**src/rtl/aes_pkg.sv**
```systemverilog
// Shared definitions for the AES feed scheduler: mux select encoding and FSM states.
package aes_pkg;

  localparam logic [1:0] SEL_KEY  = 2'd0;
  localparam logic [1:0] SEL_IV   = 2'd1;
  localparam logic [1:0] SEL_CT   = 2'd2;
  localparam logic [1:0] SEL_NONE = 2'd3;

  typedef enum logic [2:0] {
    ST_IDLE,
    ST_KEY,
    ST_IV,
    ST_CHAIN,
    ST_DRAIN
  } aes_feed_state_e;

endpackage

```
**src/rtl/aes_feed_sched.sv**
```systemverilog
// Steers the AES share mux through key, IV and per-block chaining sources for a job.
// Optional macro AES_CBC_CHAIN_EN: CHAIN feeds back ciphertext instead of a fresh IV per block.
module aes_feed_sched
  import aes_pkg::*;
#(
  parameter int unsigned SHARES = 3,
  parameter int unsigned NBLK_W = 16
) (
  input  logic              clk_i,
  input  logic              rst_ni,
  input  logic              start_i,
  input  logic [NBLK_W-1:0] nblk_i,
  input  logic              abort_i,
  input  logic              wvalid_i,
  input  logic              ivalid_i,
  input  logic              cvalid_i,
  input  logic              dst_ready_i,
  output logic [1:0]        sel_o,
  output logic              busy_o,
  output logic              done_o,
  output logic [NBLK_W-1:0] blk_cnt_o
);

  if (SHARES < 1) begin : g_bad_shares
    $error("aes_feed_sched: SHARES must be at least 1");
  end

  aes_feed_state_e   state_q, state_d;
  logic [NBLK_W-1:0] cnt_q, cnt_d;
  logic [NBLK_W-1:0] nblk_q, nblk_d;
  logic              done_q, done_d;

  logic [1:0] chain_sel;
  logic       chain_valid;

`ifdef AES_CBC_CHAIN_EN
  assign chain_sel   = SEL_CT;
  assign chain_valid = cvalid_i;
`else
  assign chain_sel   = SEL_IV;
  assign chain_valid = ivalid_i;
`endif

  always_comb begin
    state_d = state_q;
    cnt_d   = cnt_q;
    nblk_d  = nblk_q;
    done_d  = 1'b0;
    sel_o   = SEL_NONE;

    unique case (state_q)
      ST_IDLE: begin
        sel_o = SEL_NONE;
        if (start_i) begin
          if (nblk_i == '0) begin
            done_d = 1'b1;
          end else begin
            nblk_d  = nblk_i;
            cnt_d   = '0;
            state_d = ST_KEY;
          end
        end
      end
      ST_KEY: begin
        sel_o = SEL_KEY;
        if (wvalid_i && dst_ready_i) state_d = ST_IV;
      end
      ST_IV: begin
        sel_o = SEL_IV;
        if (ivalid_i && dst_ready_i) begin
          cnt_d   = cnt_q + NBLK_W'(1);
          state_d = (nblk_q == NBLK_W'(1)) ? ST_DRAIN : ST_CHAIN;
        end
      end
      ST_CHAIN: begin
        sel_o = chain_sel;
        if (chain_valid && dst_ready_i) begin
          cnt_d = cnt_q + NBLK_W'(1);
          if (cnt_d == nblk_q) state_d = ST_DRAIN;
        end
      end
      ST_DRAIN: begin
        // Last ciphertext is consumed regardless of the core's ready.
        sel_o = SEL_CT;
        if (cvalid_i) begin
          done_d  = 1'b1;
          state_d = ST_IDLE;
        end
      end
      default: begin
        sel_o   = SEL_NONE;
        state_d = ST_IDLE;
      end
    endcase

    if (abort_i) begin
      state_d = ST_IDLE;
      done_d  = 1'b0;
      cnt_d   = cnt_q;
      nblk_d  = nblk_q;
    end
  end

  always_ff @(posedge clk_i) begin
    if (!rst_ni) begin
      state_q <= ST_IDLE;
      cnt_q   <= '0;
      nblk_q  <= '0;
      done_q  <= 1'b0;
    end else begin
      state_q <= state_d;
      cnt_q   <= cnt_d;
      nblk_q  <= nblk_d;
      done_q  <= done_d;
    end
  end

  assign busy_o    = (state_q != ST_IDLE);
  assign done_o    = done_q;
  assign blk_cnt_o = cnt_q;

endmodule

```
**config.mk**
```make
export PLATFORM = asap7
export DESIGN_NAME = aes_feed_sched
export DESIGN_NICKNAME = d
export VERILOG_FILES = /design/src/rtl/aes_pkg.sv /design/src/rtl/aes_feed_sched.sv
export SDC_FILE = /design/constraint.sdc
export NUM_CORES = 1
export LEC_CHECK = 0
export BUFFER_PORTS_ARGS = -buffer_cell BUFx2_ASAP7_75t_R
export CAP_MARGIN = 20
export CORE_MARGIN = 3
export CORE_UTILIZATION = 23
export CORNER = TC
export DETAILED_ROUTE_END_ITERATION = 12
export PLACE_DENSITY = 0.4
export SETUP_SLACK_MARGIN = 40.0
export SLEW_MARGIN = 20
export SYNTH_ARGS = -nofsm -noshare
export SYNTH_HDL_FRONTEND = slang
export SYNTH_SLANG_ARGS = --single-unit
```
**constraint.sdc**
```tcl
# times in ps, capacitances in fF
create_clock -name clk_i -period 1090 [get_ports clk_i]
set_input_delay 109 -clock clk_i [delete_from_list [all_inputs] [get_ports clk_i]]
set_output_delay 109 -clock clk_i [all_outputs]
set_load 0.5 [all_outputs]
```
==> flow_metrics.py, run 1 <==
metrics = {
    "synthesis": {
        "synth.yosys.warnings": 1,
        "synth.top_cells.by_area": "DFFHQNx1 27%, NAND2x1 7.6%, OA211x2 5.9%",
        "ys_seq_elements": 36,
        "syn_nets": 357,
        "yosysTopAreaCell": "DFFHQNx1",
        "synth-xor-area-share_pct": 7.78,
        "synth_comb_area_leader": "simple AND/OR/NAND/NOR gates",
        "syn_area_um2": 39.4,
        "synth_compound_area_share_pct": 23.0,
        "yosysMostFrequentCell": "DFFHQNx1",
        "synth_fa_ha_area_share_pct": 0,
        "synth_area_per_cell_um2": 0.118,
        "synthSimpleGateAreaFrac_pct": 32.9,
        "synthTopCellsByCount": "36 x DFFHQNx1, 35 x INVx1, 34 x NAND2x1, 20 x BUFx2, 20 x OA211x2",
        "synth_async_sr_flop_share_pct": 0,
        "syn-instance-count": 333,
        "synth_top_area_share_pct": 26.7,
        "synth_ff_type": "DFFHQNx1",
        "ys_seq_area_share_pct": 26.7,
        "ys_types": 34,
    },
    "power_and_ir_drop": {
        "p_sw_mw": 0.0264,
        "p_leak_nw": 39.6,
        "switching_share_pct": 27.7,
        "p_int_mw": 0.0689,
        "power_frac_comb_pct": 18.4,
        "clkPwrFrac_pct": 36.3,
        "ir_worst_vdd_mv": 0.583,
        "power_frac_seq_pct": 45.3,
        "power_mw": 0.0953,
        "power_density_nw_per_um2": 2140,
    },
    "sta": {
        "maxSlewViolCount": 0,
        "grt_setup_unrepaired": "no",
        "worst_slew_pin_slew_ps": 165,
        "tns_ps": 0,
        "final_hold_viol_count": 0,
        "fin_crit_ps": 446,
        "slew_headroom_pct": 48.5,
        "fmax_mhz": 2240,
        "finalSetupViolCount": 0,
        "clock_skew_ps": 3.49,
        "finalCritPeriodShare_pct": 40.9,
    },
    "hold_path": {
        "min_path_type": "reg -> reg",
    },
    "clock_tree": {
        "post_cts_resized": 0,
        "cts_buffer_depth": 2,
        "clk_latency_ps": 59,
        "clkTransAtPathRegs_ps": 25,
        "htreeDepth": 2,
        "cts_buffers": 5,
        "holdBufCountCts": 0,
        "cts_tree": "built",
        "cts-root-buf": "BUFx4",
        "post-cts-setup-buffers": 0,
        "clock_sink_count": 36,
    },
    "routing": {
        "drtIter0Drc": 63,
        "drt_wl_total_um": 1060,
        "viasPerCell": 6.68,
        "drt-pass1-iter-count": 4,
        "wl_per_cell_um": 2.34,
        "postRouteAntennaNets": 0,
        "drc": 0,
        "vias": 3031,
    },
    "setup_path": {
        "start_kind": "flop",
        "path_max_fanout": 15,
        "required_ps": 1148,
        "reg2reg_from": "blk_cnt_o[0]",
        "crit_end": "state_q[1]",
        "path_class": "reg -> reg",
        "r2r_slack_ps": 644,
        "reg2regPathDepth": 7,
        "startpoint": "blk_cnt_o[0]",
        "cp.arrival_ps": 504,
        "rr_endpoint": "state_q[1]",
        "critPathCaptureType": "flop",
    },
    "cells_and_area": {
        "antenna_cells": 0,
        "fin_nets": 383,
        "areaGrowthSynthToFinish_pct": 13.0,
        "layout-drive-gt1-share_pct": 35.0,
        "final_core_util_pct": 26.9,
        "fillers": 799,
    },
    "placed_design": {
        "hpwl_um": 849,
        "place_congestion": 0.532,
        "io_buffer_count": 43,
    },
    "global_routing": {
        "grt_max_degree": 24,
        "grt_pass1_vias": 2871,
        "grt_pass1_wl_um": 1610,
        "grt_use_total_pct": 3.54,
        "grt_overflow": 0,
    },
    "floorplan": {
        "coreArea_um2": 165,
        "fp-row-count": 47,
        "ios": 44,
        "die_w_um": 19.1,
        "die-area_um2": 364,
        "die_h_um": 19.1,
        "floorplan.initialDensity_pct": 23.8,
    },
    "job": {
        "drv_cap": 0,
    },
    "run_status": {
        "status": "completed",
    },
}
[cells by family after synthesis]
family          after synthesis
xor+xnor                     19
simple gates                137
buf+inv                      62
flops                        36
compound gates               79
[cell usage in the layout, fill, tap and decap left out, types with 2 or more instances in the layout]
master    instances
AND2x2           10
AND5x1            5
NOR3x1            3
OA211x2          20
BUFx6f            2
AO21x1           18
XOR2x2            7
OR5x1             9
OAI21x1           5
OR2x2            10
NAND2x1          34
AND4x1            5
BUFx2            43
AND3x1           16
OR4x1            17
XNOR2x2          11
AO22x1            5
DFFHQNx1         36
AOI21x1          14
OA21x2           10
INVx1            35
NOR2x1           11
OAI22x1           2
BUFx4             5
OR3x1            16
[routing by layer]
metal  global-route usage (%)  vias up  wire length, um
M1                          -     1223                -
M2                       7.75     1644              456
M3                       6.51      132              467
M4                       1.91       32               97
M5                       1.12        0               40
M6                          0        0                0
M7                          0        -                0
[per-stage QoR]
stage                     area (um2)  setup slack, ps  cells  hold slack [ps]
after CTS                       44.5              644    454             76.0
after global placement          43.0              634    444             75.5
after detailed placement        43.3              644    446             76.2
after global routing            44.5              631    454             76.0
after floorplan                 39.4              718    333             71.8
final                           44.5              644    454             75.7
[sequential cells by signal, indices dropped and copies added, names as in the netlist]
signal and count:
blk_cnt_o 16, state_q 3, nblk_q 16, done_o 1
[power by group through the flow]
stage               sequential (mW)  clock, mW  combinational (mW)
global route                 0.0434     0.0365              0.0185
finish                       0.0432     0.0346              0.0176
global placement             0.0449          0              0.0176
detailed placement           0.0449          0              0.0177
floorplan                    0.0440          0              0.0144
CTS                          0.0432     0.0355              0.0178
[how the worst min path moves through the flow]
stage | cells past startpoint | startpoint | end | slack (ps)
5_1_grt | 2 | nblk_i[10] | nblk_q[10] | 76
4_1_cts | 2 | blk_cnt_o[15] | blk_cnt_o[15] | 76
2_1_floorplan | 2 | blk_cnt_o[15] | blk_cnt_o[15] | 72
3_3_place_gp | 2 | blk_cnt_o[15] | blk_cnt_o[15] | 75
6_report | 2 | blk_cnt_o[15] | blk_cnt_o[15] | 76
3_5_place_dp | 2 | blk_cnt_o[15] | blk_cnt_o[15] | 76
[cell type report]
class / count / area (um2) / area share [%]
multi-input combinational: 235 / 25.1 / 56.4
sequential: 36 / 10.5 / 23.6
tap: 94 / 2.74 / 6.16
clock buffer: 6 / 0.948 / 2.13
clock inverter: 2 / 0.190 / 0.426
inverter: 36 / 1.59 / 3.57
timing repair buffer: 45 / 3.43 / 7.70
[worst max-delay path: stages (launching register included)]
cell and delay, ps:
DFFHQNx1 86, OR5x1 101, OR4x1 81, OR3x1 49
XNOR2x1 28, OR4x1 38, OA211x2 34, OA21x2 25
Note: power is estimated with default switching activity, not from simulation.
==> inputs of run 2 (changes only) <==
- clock period: 1090 -> 450 ps (I/O delays scaled with it)
==> run 2 against run 1 <==
Via count is 3.9% higher. Final cell count is 2.0% higher. Total power is 140% higher. First-iteration DRC count is 14% lower. Global-route usage hardly changed. Sequential cell count stayed put. Design area is 1.7% higher. Utilization is 0.45 points higher. Non-clock buffer count is 9 higher. Combinational power is 140% higher. Clock skew is 0.24 ps higher. Critical path type unchanged.
==> flow_metrics.py, run 2 (synthesis results as in run 1) <==
metrics = {
    "run_status": {
        "status": "completed",
    },
    "setup_path": {
        "r2r_slack_ps": 55,
        "start_kind": "flop",
        "required_ps": 508,
        "cp.arrival_ps": 453,
        "path_class": "reg -> reg",
        "reg2regPathDepth": 7,
        "path_max_fanout": 9,
        "reg2reg_from": "blk_cnt_o[4]",
        "rr_endpoint": "state_q[1]",
        "critPathCaptureType": "flop",
    },
    "cells_and_area": {
        "fin_nets": 392,
        "final_common_cell": "BUFx2",
        "areaGrowthSynthToFinish_pct": 14.9,
        "fin_area_um2": 45.2,
        "antenna_cells": 0,
        "final_cell_mix": "43 x BUFx2, 36 x DFFHQNx1, 35 x INVx1",
        "layout-drive-gt1-share_pct": 36.9,
    },
    "clock_tree": {
        "clock_sink_count": 36,
        "cts_buffers": 5,
        "clkTransAtPathRegs_ps": 26,
        "htreeDepth": 2,
        "cts_tree": "built",
        "clk_latency_ps": 59,
        "holdBufCountCts": 0,
        "post-cts-setup-buffers": 0,
        "cts_buffer_depth": 2,
        "cts-root-buf": "BUFx4",
        "post_cts_resized": 0,
    },
    "sta": {
        "holdWs_ps": 15.3,
        "worst_slew_pin_slew_ps": 169,
        "finalCritPeriodShare_pct": 87.8,
        "fmax_mhz": 2530,
        "finalSetupViolCount": 0,
        "grt_setup_unrepaired": "no",
        "tns_ps": 0,
        "fin_crit_ps": 395,
        "clock_skew_ps": 3.73,
        "final_hold_viol_count": 0,
        "slew_headroom_pct": 47.3,
        "maxSlewViolCount": 0,
    },
    "routing": {
        "drtIter0Drc": 54,
        "viasPerCell": 6.80,
        "postRouteAntennaNets": 0,
        "drt_wl_total_um": 1060,
        "dr_wl_m3_um": 462,
        "drc": 0,
        "dr_wl_m4_um": 95,
        "wl_per_cell_um": 2.29,
        "m2_length_um": 455,
        "drt-pass1-iter-count": 3,
        "vias": 3148,
    },
    "hold_path": {
        "hold_depth": 2,
        "holdCritStartpoint": "nblk_i[3]",
        "min_path_type": "in -> reg",
        "holdPathEnd": "nblk_q[3]",
    },
    "power_and_ir_drop": {
        "ir_worst_vdd_mv": 1.43,
        "p_leak_nw": 41.4,
        "power_mw": 0.231,
        "power_density_nw_per_um2": 5100,
    },
    "global_routing": {
        "grt_max_degree": 33,
        "grt_pass1_vias": 2847,
        "grt_overflow": 0,
        "grt_pass1_wl_um": 1590,
        "grt_use_total_pct": 3.50,
    },
    "floorplan": {
        "ios": 44,
        "floorplan.initialDensity_pct": 23.8,
        "die_h_um": 19.1,
        "fp-row-count": 47,
        "die-area_um2": 364,
        "coreArea_um2": 165,
        "die_w_um": 19.1,
    },
    "placed_design": {
        "io_buffer_count": 43,
        "place_congestion": 0.546,
        "placed_area_um2": 44.1,
        "hpwl_um": 842,
    },
    "job": {
        "drv_cap": 0,
    },
}
run 2: cell count changes in the layout (fill, tap and decap cells not counted), sizes merged:
cell	delta
BUF	+9
run 2: power breakdown:
part	leakage (nW)	internal, mW	switching, mW	total (mW)
logic	31.9	0.0236	0.0191	0.0427
clock network	1.54	0.0447	0.0390	0.0836
registers	7.98	0.0987	0.00571	0.104
total	41.4	0.167	0.0638	0.231
run 2: final cells by class:
type,count,area [um2]
clock buffers,6,0.948
clock inverters,2,0.190
fillers,770,120
inverters,36,1.59
multi-input cells,235,25.1
flip-flops and latches,36,10.5
well taps,94,2.74
repair buffers,54,4.16
run 2: critical path, cell delays in order, from the launching register on:
cell and delay (ps):
DFFHQNx1 72, OR5x1 78, OR4x2 70, OR3x1 46, XNOR2x1 28, OR4x1 38, OA211x2 35, OA21x2 25
run 2: metal layers:
metal  global-route usage, %  part of all wire, %  up-vias
M7                         0                    0        -
M6                         0                    0        0
M5                      1.59                  4.4        0
M4                      1.67                  9.0       29
M3                      6.04                   44      144
M2                      7.89                   43     1733
M1                         -                    -     1242
run 2: metrics by stage:
step	setup WS, ps	std cells	utilization (%)
final	54.8	463	27.4
after floorplan	77.7	333	-
after detailed placement	48.2	455	26.7
after global placement	52.9	455	26.7
after global routing	44.5	463	27.4
after CTS	48.0	463	27.4
run 2: how the worst max path moves through the flow:
stage,from,end,slack [ps],depth (start not counted)
after floorplan,blk_cnt_o[3],state_q[2],78,9
after global placement,blk_cnt_o[4],state_q[2],53,7
after detailed placement,blk_cnt_o[4],state_q[2],48,7
after CTS,blk_cnt_o[4],state_q[1],48,7
after global routing,blk_cnt_o[4],state_q[1],44,7
final,blk_cnt_o[4],state_q[1],55,7
==> inputs of run 3 (changes only) <==
- RECOVER_POWER: default -> 100
==> run 3 against run 2 <==
Via count is 0.19% lower. Maximum frequency shrank 1.5%. Wire length barely moved. Critical path depth unchanged. Largest power group unchanged. Register-to-register slack lost 6 ps. Combinational power about the same. Clock-buffer cell count is the same. Sequential share of layout area up 0.11 points. Die area is the same. Clock power about the same. Sequential cell count did not move. Clock skew is essentially flat.
==> flow_metrics.py, run 3 (synthesis results as in run 1) <==
metrics = {
    "run_status": {
        "status": "completed",
    },
    "routing": {
        "vias": 3142,
        "dr_wl_m4_um": 94,
        "drc": 0,
        "dr_wl_m3_um": 462,
        "postRouteAntennaNets": 0,
        "drtIter0Drc": 54,
        "wl_per_cell_um": 2.29,
        "m2_length_um": 456,
        "drt_wl_total_um": 1060,
        "drt-pass1-iter-count": 3,
        "viasPerCell": 6.79,
    },
    "power_and_ir_drop": {
        "power_density_nw_per_um2": 5120,
        "ir_worst_vdd_mv": 1.43,
        "switching_share_pct": 27.7,
        "power_frac_seq_pct": 45.3,
        "p_int_mw": 0.167,
        "power_frac_comb_pct": 18.4,
        "p_sw_mw": 0.0637,
        "clkPwrFrac_pct": 36.3,
        "p_leak_nw": 40.6,
    },
    "sta": {
        "grt_setup_unrepaired": "no",
        "tns_ps": 0,
        "finalCritPeriodShare_pct": 89.2,
        "final_hold_viol_count": 0,
        "fmax_mhz": 2490,
        "fin_ws_ps": 48.5,
        "maxSlewViolCount": 0,
        "fin_crit_ps": 401,
        "worst_slew_pin_slew_ps": 169,
        "clock_skew_ps": 3.73,
        "slew_headroom_pct": 47.2,
        "finalSetupViolCount": 0,
    },
    "clock_tree": {
        "clk_latency_ps": 59,
        "cts_tree": "built",
        "cts_buffers": 5,
        "clock_sink_count": 36,
        "cts-root-buf": "BUFx4",
        "holdBufCountCts": 0,
        "htreeDepth": 2,
        "clkTransAtPathRegs_ps": 26,
        "cts_buffer_depth": 2,
    },
    "setup_path": {
        "slowest_delay_ps": 78,
        "cp.arrival_ps": 459,
        "critical_path_buf_inv_count": 0,
        "start_kind": "flop",
        "crit_slowest_cell": "OR5x1",
        "path_max_fanout": 9,
        "required_ps": 508,
        "cpMostUsedCell": "OR4x1",
        "cp_cell_sequence": "OR5x1 -> OR4x1 -> OR3x1 -> XNOR2x1 -> OR4x1 -> OA211x2 -> OA21x2",
        "crit_family": "simple AND/OR/NAND/NOR gates",
        "critPathCaptureType": "flop",
        "path_class": "reg -> reg",
    },
    "global_routing": {
        "grt_use_total_pct": 3.50,
        "grt_pass1_wl_um": 1590,
        "grt_max_degree": 33,
        "grt_overflow": 0,
        "grt_pass1_vias": 2847,
    },
    "cells_and_area": {
        "ff_latch_area_um2": 10.5,
        "multi_input_area_um2": 25.1,
        "fin_area_um2": 45.0,
        "final_cells": 463,
        "final_core_util_pct": 27.2,
        "fin_nets": 392,
        "fillers": 769,
        "layout-drive-gt1-share_pct": 36.3,
        "final_cell_mix": "52 x BUFx2, 36 x INVx1, 36 x DFFHQNx1",
        "final_common_cell": "BUFx2",
        "antenna_cells": 0,
        "areaGrowthSynthToFinish_pct": 14.3,
    },
    "floorplan": {
        "fp-row-count": 47,
        "ios": 44,
        "die-area_um2": 364,
        "floorplan.initialDensity_pct": 23.8,
        "die_h_um": 19.1,
        "coreArea_um2": 165,
        "die_w_um": 19.1,
    },
    "placed_design": {
        "place_inst": 455,
        "placed_area_um2": 44.1,
        "hpwl_um": 842,
        "post-place-ws_ps": 48.2,
        "io_buffer_count": 43,
        "place_congestion": 0.546,
    },
    "job": {
        "drv_cap": 0,
    },
    "hold_path": {
        "min_path_type": "in -> reg",
    },
}
[run 3: routing by layer]
metal,vias to the layer above,track usage (%),share of wire (%)
M1,1242,-,-
M2,1725,7.89,43
M3,146,6.04,44
M4,29,1.67,8.9
M5,0,1.59,4.4
M6,0,0,0
M7,-,0,0
[run 3: path summary, 6_finish.rpt]
kind	to	start	cells after the start	slack, ps
worst min register to register	blk_cnt_o[15]	blk_cnt_o[15]	2	78
worst max register to register	state_q[1]	blk_cnt_o[4]	7	49
worst min-delay path	nblk_q[3]	nblk_i[3]	2	15
worst max-delay path	state_q[1]	blk_cnt_o[4]	7	49
[run 3: layout make-up]
class | count | share of cell area, %
clock buffer | 6 | 2.11
clock inverter | 2 | 0.421
inverter | 36 | 3.50
multi-input combinational | 235 | 55.7
sequential | 36 | 23.3
tap | 94 | 6.09
timing repair buffer | 54 | 8.81
[run 3: what timing repair did]
action | 4_1_cts | 5_1_grt
gates resized for setup | 0 | 1
setup buffers | 0 | 0
setup endpoints to repair | 0 | 2
[run 3: power by group through the flow]
stage,Sequential [mW],Combinational [mW],Clock [mW]
6_report,0.104,0.0424,0.0836
2_1_floorplan,0.107,0.0349,0
5_1_grt,0.105,0.0448,0.0887
4_1_cts,0.104,0.0431,0.0854
3_3_place_gp,0.108,0.0430,0
3_5_place_dp,0.108,0.0429,0
[run 3: through the flow]
stage          hold WS [ps]  power [mW]
3_5_place_dp           77.3       0.151
2_1_floorplan          52.6       0.142
4_1_cts                13.3       0.233
5_1_grt                11.3       0.238
6_report               15.2       0.230
3_3_place_gp           76.8       0.151
